File: src/rtl/booth_seq_mul_ctrl.sv
`default_nettype none
// ============================================================================
// Module      : booth_seq_mul_ctrl
// Description : Sequential radix-2 Booth multiplier controller. One shared
//               add/sub-and-shift step per cycle, N+1 steps per product.
//               Optional BOOTH_EARLY_TERM_EN: finish as soon as the remaining
//               multiplier bits cannot trigger another add/sub.
// Revision    : 1.0 - initial release
// ============================================================================
module booth_seq_mul_ctrl #(
    parameter int N = 8
) (
    input  logic             clk,
    input  logic             rst,
    input  logic             start,
    input  logic [N:0]       a,
    input  logic [N:0]       b,
    output logic             ready,
    output logic             busy,
    output logic             done,
    output logic [2*N+1:0]   product
);

    localparam int              c_cw       = $clog2(N + 2);
    localparam logic [c_cw-1:0] c_cnt_init = c_cw'(N + 1);
    localparam logic [c_cw-1:0] c_cnt_one  = c_cw'(1);

    localparam logic [1:0] c_st_idle = 2'd0;
    localparam logic [1:0] c_st_run  = 2'd1;
    localparam logic [1:0] c_st_done = 2'd2;

    logic [1:0]      r_state;
    logic [1:0]      w_state_nxt;
    logic [N+1:0]    r_acc;
    logic [N+1:0]    r_m;
    logic [N:0]      r_q;
    logic            r_q1;
    logic [c_cw-1:0] r_cnt;

    logic            w_accept;
    logic            w_last;
    logic            w_early;
    logic [N+1:0]    w_addsub;
    logic [N+1:0]    w_acc_sh;
    logic [N:0]      w_q_sh;
    logic            w_q1_sh;

    assign w_accept = start && ((r_state == c_st_idle) || (r_state == c_st_done));
    assign w_last   = (r_state == c_st_run) && (w_early || (r_cnt == c_cnt_one));

    // Booth recoding of the current bit pair; ACC is one bit wider than the
    // operands so that subtracting the most negative multiplicand cannot wrap.
    always_comb begin
        w_addsub = r_acc;
        case ({r_q[0], r_q1})
            2'b01:   w_addsub = r_acc + r_m;
            2'b10:   w_addsub = r_acc - r_m;
            default: w_addsub = r_acc;
        endcase
    end

    assign w_acc_sh = {w_addsub[N+1], w_addsub[N+1:1]};
    assign w_q_sh   = {w_addsub[0], r_q[N:1]};
    assign w_q1_sh  = r_q[0];

`ifdef BOOTH_EARLY_TERM_EN
    logic [N:0]     w_mask;
    logic [N:0]     w_qlow;
    logic [2*N+3:0] w_et_vec;

    // Once the unconsumed multiplier bits are uniform, every later pair is
    // 00/11. The pending step's add/sub is folded in, then one wide shift.
    assign w_mask   = ~({(N+1){1'b1}} << r_cnt);
    assign w_qlow   = r_q & w_mask;
    assign w_early  = (w_qlow == '0) || (w_qlow == w_mask);
    assign w_et_vec = $signed({w_addsub, r_q, r_q1}) >>> r_cnt;
`else
    assign w_early  = 1'b0;
`endif

    always_ff @(posedge clk) begin
        if (rst) begin
            r_acc   <= '0;
            r_m     <= '0;
            r_q     <= '0;
            r_q1    <= 1'b0;
            r_cnt   <= '0;
            product <= '0;
        end else if (w_accept) begin
            r_acc   <= '0;
            r_m     <= {a[N], a};
            r_q     <= b;
            r_q1    <= 1'b0;
            r_cnt   <= c_cnt_init;
        end else if (r_state == c_st_run) begin
`ifdef BOOTH_EARLY_TERM_EN
            if (w_early) begin
                r_acc   <= w_et_vec[2*N+3:N+2];
                r_q     <= w_et_vec[N+1:1];
                r_q1    <= w_et_vec[0];
                r_cnt   <= '0;
                product <= w_et_vec[2*N+2:1];
            end else
`endif
            begin
                r_acc <= w_acc_sh;
                r_q   <= w_q_sh;
                r_q1  <= w_q1_sh;
                r_cnt <= r_cnt - c_cnt_one;
                if (r_cnt == c_cnt_one) begin
                    product <= {w_acc_sh[N:0], w_q_sh};
                end
            end
        end
    end

    always_ff @(posedge clk) begin
        if (rst) begin
            r_state <= c_st_idle;
        end else begin
            r_state <= w_state_nxt;
        end
    end

    always_comb begin
        w_state_nxt = r_state;
        case (r_state)
            c_st_idle: if (start)  w_state_nxt = c_st_run;
            c_st_run:  if (w_last) w_state_nxt = c_st_done;
            c_st_done: w_state_nxt = start ? c_st_run : c_st_idle;
            default:   w_state_nxt = c_st_idle;
        endcase
    end

    always_comb begin
        ready = 1'b0;
        busy  = 1'b0;
        done  = 1'b0;
        case (r_state)
            c_st_idle: ready = 1'b1;
            c_st_run:  busy  = 1'b1;
            c_st_done: begin
                ready = 1'b1;
                done  = 1'b1;
            end
            default:   ready = 1'b0;
        endcase
    end

endmodule
`default_nettype wire

File: config.mk
export PLATFORM = ihp-sg13g2
export DESIGN_NAME = booth_seq_mul_ctrl
export DESIGN_NICKNAME = d
export VERILOG_FILES = /design/src/rtl/booth_seq_mul_ctrl.sv
export SDC_FILE = /design/constraint.sdc
export NUM_CORES = 1
export LEC_CHECK = 0
export ABC_AREA = 0
export BUFFER_PORTS_ARGS = -buffer_cell sg13g2_buf_2
export CORE_MARGIN = 20
export CORE_UTILIZATION = 45
export CTS_BUF_LIST = sg13g2_buf_8
export CTS_CLUSTER_DIAMETER = 150
export DETAILED_ROUTE_END_ITERATION = 6
export MAX_ROUTING_LAYER = Metal4
export PLACE_DENSITY_LB_ADDON = 0.08
export SYNTH_ARGS = -nofsm -noshare
export SYNTH_HDL_FRONTEND = slang
export SYNTH_SLANG_ARGS = --single-unit
File: constraint.sdc
create_clock -name clk -period 3.2 [get_ports clk]
set_input_delay 0.32 -clock clk [delete_from_list [all_inputs] [get_ports clk]]
set_output_delay 0.32 -clock clk [all_outputs]
set_load 0.01 [all_outputs]
==> key figures, run 1 <==
Run status
  – Outcome: complete, no violations

Logic synthesis
  – Synth top cells by count: nor2_1, nand2_1, dfrbpq_1
  – Primary FF master, synth: dfrbpq_1
  – Cell area after synthesis: 0.00579 mm2
  – Most numerous cell in the Yosys netlist: nor2_1
  – Ranking of synthesized cells by area: dfrbpq_1, nor2_1, nand2_1
  – Sequential share of the synthesized area: 44.0%
  – #FFs+latches synth: 52
  – Netlist cell types: 31
  – Yosys top cell area share: 44.0%
  – Mapped Cells: 410
  – Ys Warns: 1
  – Average cell area after synthesis: 14.1 um2
  – Synth area leader: dfrbpq_1

Timing
  – # setup viols final: 0
  – RSZ-0062 raised after global routing: no
  – Clk_skew: 0.00414 ns
  – Slew HR: 83.7%
  – Fin crit share: 74.4%
  – Worst Tran Pin Value: 0.408 ns
  – Max Slew Vio Count: 0
  – Final hold vios: 0
  – Max-fanout violation count: 0
  – Setup TNS: 0 ns
  – Final Critical Period: 2.38 ns
  – Fmax: 420 MHz

Routing
  – Drt drc: 0
  – Final ANT Viol Nets: 0
  – Routed length per instance: 22.2 um
  – Drt total wl: 11,500 um
  – 1st-iter DRT viols: 196
  – DR vias: 2,990
  – Pre-antenna DRT Iters: 5
  – Vias/cell: 5.78

Place
  – GPL Wtd Cong: 0.589
  – Port bufs: 41
  – Inst Count DP: 504
  – Post-DP HPWL: 9020 um

Floorplanning
  – Die footprint: 0.0235 mm2
  – Core box area: 0.0124 mm2
  – Die Span X: 153 um
  – I/O pin count: 42
  – Row count: 29
  – Die Ht: 153 um
  – # Taps: 0
  – Initial Util: 46.6%

Critical path
  – Worst-path fanout max: 8
  – CP max-delay cell: a22oi_1
  – Critical Path Sink Type: flop
  – CP Launch Type: flop
  – CP cell instances: nand2b_1 -> buf_1 -> a21oi_1 -> nor3_1 -> a221oi_1 -> nand4_1 -> a22oi_1 -> or3_1 -> a221oi_1 -> or4_1 -> o21ai_1 -> nand3_1
  – Crit path top cell by count: a221oi_1
  – Worst r2r src: r_q1$_SDFFE_PP0P_
  – Crit path kind: reg2reg
  – FF-to-FF End: r_acc[7]$_SDFFE_PP0P_
  – Slowest stage delay, CP: 0.26 ns
  – Worst r2r path cells: 12
  – Worst EP arrival: 2.44 ns
  – R2r setup slk: 0.82 ns
  – Worst Path Required: 3.26 ns

Power
  – Psw: 0.000361 W
  – Cell Pwr Density: 238 mW/mm2
  – Flop pwr share: 59.3%
  – Peak supply drop: 2.39 mV
  – P_int: 0.00124 W
  – Leak pwr: 376 nW
  – Clock share of power: 23.6%
  – Logic pwr share: 17.1%
  – Switching portion of total power: 22.5%

GRT
  – Initial antenna violation count: 0
  – Largest net degree at the start of global routing: 9
  – All-Layer GR Usage: 9.37%
  – Gr ovfl total: 0
  – Vias in the first global route: 3,087
  – First-pass GRT wire length: 18,500 um

Worst hold path
  – Min-delay worst type: reg2reg
  – Hold_sp: product[6]$_SDFFE_PP0P_
  – Hold depth: 2
  – Hold EP: product[6]$_SDFFE_PP0P_

Layout
  – Fin nets: 536
  – Layout Cells excl Fill: 517
  – Area delta synth->final: 16.2%
  – Ant diodes: 0
  – Layout cell share with drive strength beyond 1: 10.1%

CTS
  – Hold-fix buffers, CTS: 0
  – Post-CTS sizing: 0
  – H-tree depth: 3
  – Number of buffers created by CTS: 9
  – Clock Latency Late Sink: 0.18 ns
  – Clk buf depth: 2
  – CTS tree: built
  – CTS clock-pin slew for the worst setup and hold paths: 0.03 ns
  – Post-CTS setup buffer count: 0
  – CTS Sinks: 52
  – Root Driver: buf_8

Run
  – Max Cap Viol: 0
[power by group through the flow]
stage / sequential [W] / combinational (W) / clock [W]
CTS: 0.000951 / 0.000273 / 0.000392
finish: 0.000951 / 0.000274 / 0.000378
floorplan: 0.000952 / 0.000212 / 0
global placement: 0.000960 / 0.000267 / 0
detailed placement: 0.000960 / 0.000272 / 0
global route: 0.000953 / 0.000309 / 0.000414
[placed cells by master, fill, tap and decap left out, types with 5 or more instances in the layout]
| master | count |
|---|---|
| nor2b_1 | 5 |
| a22oi_1 | 7 |
| a21oi_1 | 42 |
| nor2_1 | 58 |
| nand3_1 | 16 |
| nor3_1 | 33 |
| tiehi | 52 |
| nand2_1 | 55 |
| and3_1 | 8 |
| dfrbpq_1 | 52 |
| buf_2 | 41 |
| buf_1 | 27 |
| a221oi_1 | 6 |
| o21ai_1 | 38 |
| buf_8 | 9 |
| xnor2_1 | 12 |
| inv_1 | 20 |
[state kept, by name, summed over array words and instances (netlist names)]
register  flops
r_m           9
r_state       2
r_cnt         4
product      18
r_q1          1
r_acc         9
r_q           9
[stage by stage]
step / total power, W / setup slack (ns) / instance area (um2) / util [%] / hold WS, ns
4_1_cts: 0.00162 / 0.856 / 6730 / 54.2 / 0.300
5_1_grt: 0.00168 / 0.553 / 6730 / 54.2 / 0.311
3_5_place_dp: 0.00123 / 0.861 / 6500 / 52.3 / 0.291
6_report: 0.00160 / 0.820 / 6730 / 54.2 / 0.296
3_3_place_gp: 0.00123 / 0.955 / 6500 / 52.3 / 0.285
2_1_floorplan: 0.00116 / 1.18 / 6160 / - / 0.284
[final cells by class]
cell class	count	area, um2
Clock buffer	9	212
Inverter	16	87.1
Tie cell	52	377
Sequential cell	52	2550
Timing Repair Buffer	68	568
Fill cell	747	5690
Multi-Input combinational cell	316	2920
Clock inverter	4	21.8
[routing by layer]
metal	GRT usage, %	wire length (um)	up-vias	share of wire (%)
Metal5	-	0	-	0
Metal4	0.0777	279	0	2.4
Metal3	10.8	5010	52	44
Metal2	16.8	6160	1334	54
Metal1	-	-	1604	-
[worst max-delay path, delay by kind of cell (launching register included)]
family | cells | cell delay (ns)
and+or+nand+nor | 6 | 0.98
AOI/OAI and AO/OA | 5 | 0.87
DFF | 1 | 0.20
buffers and inverters | 1 | 0.18
[worst max-delay path by stage]
stage                             start                  endpoint  slack (ns)  depth (start not counted)
finish                r_q1$_SDFFE_PP0P_     r_acc[7]$_SDFFE_PP0P_        0.82                         12
CTS                   r_q1$_SDFFE_PP0P_     r_acc[7]$_SDFFE_PP0P_        0.86                         12
global route          r_q1$_SDFFE_PP0P_  product[16]$_SDFFE_PP0P_        0.55                         12
floorplan           r_q[0]$_SDFFE_PP0P_  product[16]$_SDFFE_PP0P_        1.18                         14
detailed placement    r_q1$_SDFFE_PP0P_     r_acc[7]$_SDFFE_PP0P_        0.86                         12
global placement      r_q1$_SDFFE_PP0P_  product[16]$_SDFFE_PP0P_        0.95                         12
[cell families after synthesis]
kind of cell	synth area share, %
other	0.125
buffers and inverters	5.51
flip-flops	44.0
multiplexers	0.940
XOR/XNOR	4.01
AO/OA/AOI/OAI	16.3
AND/OR/NAND/NOR	29.2
(Power assumes the default switching activity.)
==> run 2, diff against run 1 <==
- clock period: 3.2 -> 2.36 ns (I/O delays scaled with it)
==> run 2 against run 1 <==
Clock power increased by 33%. Wire length is 2.1% lower. Die area unchanged. Count of clock-buffer cells in the layout unchanged. First-iteration DRC count decreased by 32%. Critical path type unchanged. Design area increased by 0.81%. Sequential share of layout area down 0.30 points. Non-clock buffer count increased by 7. Critical path depth shrank 1. Largest cell class unchanged. Worst hold slack worse by 0.065 ns. Via count decreased by 0.87%.
==> key figures, run 2 (synthesis gave the netlist of run 1 again) <==
Floorplanning
  – I/O pin count: 42
  – Core box area: 0.0124 mm2
  – Initial Util: 46.6%
  – Die Ht: 153 um
  – Die footprint: 0.0235 mm2
  – Die Span X: 153 um
  – # Taps: 0
  – Row count: 29

Routing
  – Routed length per instance: 21.4 um
  – DR vias: 2,964
  – Pre-antenna DRT Iters: 4
  – Final ANT Viol Nets: 0
  – Vias/cell: 5.66
  – Drt drc: 0
  – Drt total wl: 11,200 um
  – 1st-iter DRT viols: 133

CTS
  – CTS clock-pin slew for the worst setup and hold paths: 0.03 ns
  – Hold-fix buffers, CTS: 0
  – CTS tree: built
  – Root Driver: buf_8
  – CTS Sinks: 52
  – Number of buffers created by CTS: 9
  – H-tree depth: 3
  – Clock Latency Late Sink: 0.18 ns
  – Clk buf depth: 2

Power
  – Cell Pwr Density: 320 mW/mm2
  – P_int: 0.00169 W
  – Leak pwr: 369 nW
  – Clock share of power: 23.2%
  – Flop pwr share: 59.4%
  – Switching portion of total power: 22.1%
  – Peak supply drop: 2.50 mV
  – Logic pwr share: 17.4%
  – Psw: 0.000480 W

Timing
  – Setup WS post-layout: 0.242 ns
  – Final hold vios: 0
  – Final Critical Period: 2.12 ns
  – Worst Tran Pin Value: 0.399 ns
  – Max Slew Vio Count: 0
  – Max-fanout violation count: 0
  – Fmax: 472 MHz
  – Setup TNS: 0 ns
  – Slew HR: 84.1%
  – Fin crit share: 89.8%
  – Clk_skew: 0.00356 ns
  – # setup viols final: 0

Layout
  – Max FFs per register: 18
  – Ant diodes: 0
  – Fin nets: 543
  – Top reg by flops: product
  – Layout cell share with drive strength beyond 1: 10.3%
  – Finished Cell Area: 0.00679 mm2
  – Area delta synth->final: 17.2%
  – Commonest non-fill, non-tap cell in the layout: nor2_1
  – Most frequent cells in the layout: nor2_1, nand2_1, dfrbpq_1, tiehi, buf_2
  – Final core occ: 54.6%

Place
  – Post-DP HPWL: 8890 um
  – Pre-CTS setup slack: 0.146 ns
  – Port bufs: 41
  – GPL Wtd Cong: 0.587
  – Area after DPL: 0.00652 mm2

GRT
  – All-Layer GR Usage: 9.35%
  – Vias in the first global route: 3,152
  – Initial antenna violation count: 0
  – GRT busiest layer: Metal2
  – Metal2 track demand over resource: 17.0%
  – Largest net degree at the start of global routing: 9
  – First-pass GRT wire length: 18,600 um
  – GRT Metal4 Usage: 0%
  – GR Layer Usage Metal3: 10.7%
  – Gr ovfl total: 0

Critical path
  – Worst EP arrival: 2.15 ns
  – Worst Path Required: 2.39 ns
  – Worst r2r path cells: 11
  – R2r setup slk: 0.24 ns
  – Crit path kind: reg2reg
  – CP Launch Type: flop
  – FF-to-FF End: r_acc[6]$_SDFFE_PP0P_
  – Worst r2r src: r_q[0]$_SDFFE_PP0P_
  – Worst-path fanout max: 7
  – Critical Path Sink Type: flop

Worst hold path
  – Min-delay worst type: in2reg
  – Hold depth: 3
  – Hold_sp: a[2]
  – Hold EP: r_m[2]$_SDFFE_PP0P_

Run status
  – Outcome: complete, no violations

Run
  – Max Cap Viol: 0
## run 2: worst max path at each step
stage / start / end / slack (ns) / cells past startpoint
finish: r_q[0]$_SDFFE_PP0P_ / r_acc[6]$_SDFFE_PP0P_ / 0.24 / 11
global route: r_m[0]$_SDFFE_PP0P_ / r_acc[7]$_SDFFE_PP0P_ / -0.009 / 12
CTS: r_m[0]$_SDFFE_PP0P_ / r_acc[7]$_SDFFE_PP0P_ / 0.15 / 11
detailed placement: r_q[0]$_SDFFE_PP0P_ / r_acc[7]$_SDFFE_PP0P_ / 0.15 / 11
global placement: r_acc[0]$_SDFFE_PP0P_ / product[16]$_SDFFE_PP0P_ / 0.22 / 11
floorplan: r_q[0]$_SDFFE_PP0P_ / product[16]$_SDFFE_PP0P_ / 0.34 / 14
## run 2: area by class of cell
type                       count  area (um2)
clock buffer                   9         212
clock inverter                 4        21.8
fill                         758        5630
inverter                      16        87.1
multi-input combinational    316        2920
sequential                    52        2550
tie                           52         377
timing repair buffer          75         622
## run 2: repair_timing
action,in CTS,in global routing
gates resized for setup,0,1
setup buffers,0,4
setup endpoints to repair,0,5
## run 2: layer usage
| metal | wire, um | vias up |
|---|---|---|
| Metal5 | 0 | - |
| Metal4 | 194 | 0 |
| Metal3 | 4860 | 50 |
| Metal2 | 6160 | 1299 |
| Metal1 | - | 1615 |
## run 2: power groups by stage
stage | Clock [W] | Sequential (W) | Combinational (W)
after global placement | 0 | 0.00130 | 0.000361
after floorplan | 0 | 0.00129 | 0.000288
after CTS | 0.000526 | 0.00129 | 0.000367
after detailed placement | 0 | 0.00130 | 0.000365
final | 0.000504 | 0.00129 | 0.000378
after global routing | 0.000555 | 0.00129 | 0.000428
## run 2: critical path, cell delays in order, from the launching register on
cell	delay, ns
dfrbpq_1	0.22
nor2b_2	0.20
a21oi_1	0.06
a221oi_1	0.37
o21ai_1	0.20
nand4_1	0.09
a22oi_1	0.13
or3_1	0.26
a21oi_1	0.12
and3_1	0.16
nor3_1	0.04
nor3_1	0.12
## run 2: metrics by stage
step	cells	total power [W]	hold WS, ns
after CTS	520	0.00218	0.218
after floorplan	461	0.00158	0.284
after global routing	524	0.00228	0.219
after global placement	507	0.00166	0.286
after detailed placement	507	0.00167	0.289
final	524	0.00217	0.230
==> run 3, diff against run 2 <==
- CORE_UTILIZATION: 45 -> 50
==> run 3 against run 2 <==
Count of clock-buffer cells in the layout is the same. Largest cell class unchanged. Cell count shrank 1.3%. Largest power group unchanged. Critical endpoint is now r_acc[7]$_SDFFE_PP0P_. Clock skew is essentially flat. Utilization grew 7.0 points.
==> key figures, run 3 (synthesis gave the netlist of run 1 again) <==
Timing
  – Max Slew Vio Count: 0
  – Fin crit share: 90.9%
  – # setup viols final: 0
  – Setup TNS: 0 ns
  – Fmax: 466 MHz
  – Slew HR: 83.6%
  – Final Critical Period: 2.15 ns
  – Final hold vios: 0
  – RSZ-0062 raised after global routing: no
  – WHS: 0.228 ns
  – Worst Tran Pin Value: 0.410 ns
  – Max-fanout violation count: 0
  – Clk_skew: 0.00377 ns

Run status
  – Outcome: complete, no violations

GRT
  – Largest net degree at the start of global routing: 9
  – Initial antenna violation count: 0
  – Vias in the first global route: 2,993
  – Gr ovfl total: 0
  – All-Layer GR Usage: 9.92%
  – First-pass GRT wire length: 17,800 um

Place
  – Port bufs: 41
  – Area after DPL: 0.00650 mm2
  – GPL Wtd Cong: 0.593
  – Post-DP HPWL: 8800 um
  – Inst Count DP: 504

Floorplanning
  – Initial Util: 53.0%
  – Row count: 27
  – I/O pin count: 42
  – Die Ht: 148 um
  – Die footprint: 0.0218 mm2
  – # Taps: 0
  – Core box area: 0.0109 mm2
  – Die Span X: 148 um

Routing
  – DR vias: 2,988
  – Pre-antenna DRT Iters: 4
  – Routed length per instance: 21.6 um
  – 1st-iter DRT viols: 134
  – Drt total wl: 11,100 um
  – Drt drc: 0
  – Vias/cell: 5.78
  – Final ANT Viol Nets: 0

CTS
  – H-tree depth: 3
  – Post-CTS setup buffer count: 0
  – Root Driver: buf_8
  – Number of buffers created by CTS: 9
  – Clk buf depth: 2
  – CTS Sinks: 52
  – Hold-fix buffers, CTS: 0
  – CTS clock-pin slew for the worst setup and hold paths: 0.03 ns
  – Clock Latency Late Sink: 0.18 ns
  – CTS tree: built
  – Post-CTS sizing: 0

Layout
  – Multi-input logic area: 0.00292 mm2
  – Area delta synth->final: 16.2%
  – Most frequent cells in the layout: nor2_1, nand2_1, dfrbpq_1, tiehi, a21oi_1
  – Top reg by flops: product
  – Max FFs per register: 18
  – Layout Cells excl Fill: 517
  – Fin nets: 536
  – Commonest non-fill, non-tap cell in the layout: nor2_1
  – Finished Cell Area: 0.00673 mm2
  – Fillers: 629
  – Ant diodes: 0
  – Register Area: 0.00255 mm2
  – Layout cell share with drive strength beyond 1: 10.1%

Critical path
  – Crit path kind: reg2reg
  – Crit path top cell by count: a221oi_1
  – Worst Path Required: 2.41 ns
  – Critical Path Sink Type: flop
  – CP max-delay cell: dfrbpq_1
  – Worst EP arrival: 2.20 ns
  – CP Launch Type: flop
  – Slowest stage delay, CP: 0.26 ns
  – CP cell instances: nand2b_1 -> a22oi_1 -> a221oi_1 -> a221oi_1 -> nand4_1 -> a22oi_1 -> or3_1 -> a221oi_1 -> or4_1 -> o21ai_1 -> nand3_1
  – Worst-path fanout max: 8

Power
  – Leak pwr: 284 nW
  – Total power: 0.00217 W
  – Peak supply drop: 3.10 mV
  – Cell Pwr Density: 322 mW/mm2

Worst hold path
  – Min-delay worst type: in2reg

Run
  – Max Cap Viol: 0
==> run 3: routing by layer <==
| layer | routed length, um | up-vias | GRT usage (%) | share of wire, % |
|---|---|---|---|---|
| Metal5 | 0 | - | - | 0 |
| Metal3 | 4790 | 60 | 10.8 | 43 |
| Metal1 | - | 1602 | - | - |
| Metal4 | 342 | 0 | 0.0426 | 3.1 |
| Metal2 | 6020 | 1326 | 18.6 | 54 |
==> run 3: stage by stage <==
| stage | utilization [%] | setup WS [ns] |
|---|---|---|
| 5_1_grt | 61.6 | 0.0738 |
| 3_5_place_dp | 59.5 | 0.272 |
| 4_1_cts | 61.6 | 0.259 |
| 6_report | 61.6 | 0.214 |
| 3_3_place_gp | 59.5 | 0.365 |
| 2_1_floorplan | - | 0.337 |
==> run 3: area by class of cell <==
type                    count  share of cell area (%)
clock inverters             4                   0.323
inverters                  16                    1.29
flip-flops and latches     52                    37.8
tie cells                  52                    5.61
repair buffers             68                    8.44
multi-input cells         316                    43.3
clock buffers               9                    3.15
==> run 3: final timing paths <==
kind / startpoint / to / slack, ns / cells after the start
hold reg to reg: product[17]$_SDFFE_PP0P_ / product[17]$_SDFFE_PP0P_ / 0.30 / 2
setup / recovery: r_m[0]$_SDFFE_PP0P_ / r_acc[7]$_SDFFE_PP0P_ / 0.21 / 11
setup reg to reg: r_m[0]$_SDFFE_PP0P_ / r_acc[7]$_SDFFE_PP0P_ / 0.21 / 11
hold / removal: a[6] / r_m[6]$_SDFFE_PP0P_ / 0.23 / 3
==> run 3: worst max-delay path, delay by kind of cell (launching register included) <==
kind             cells  cell delay [ns]
AO/OA/AOI/OAI        6             0.96
flip-flops           1             0.26
AND/OR/NAND/NOR      5             0.81
==> run 3: where the power goes <==
part           switching, W  internal (W)
clock network      0.000220      0.000286
logic              0.000232      0.000140
registers         0.0000301       0.00126
total              0.000482       0.00169
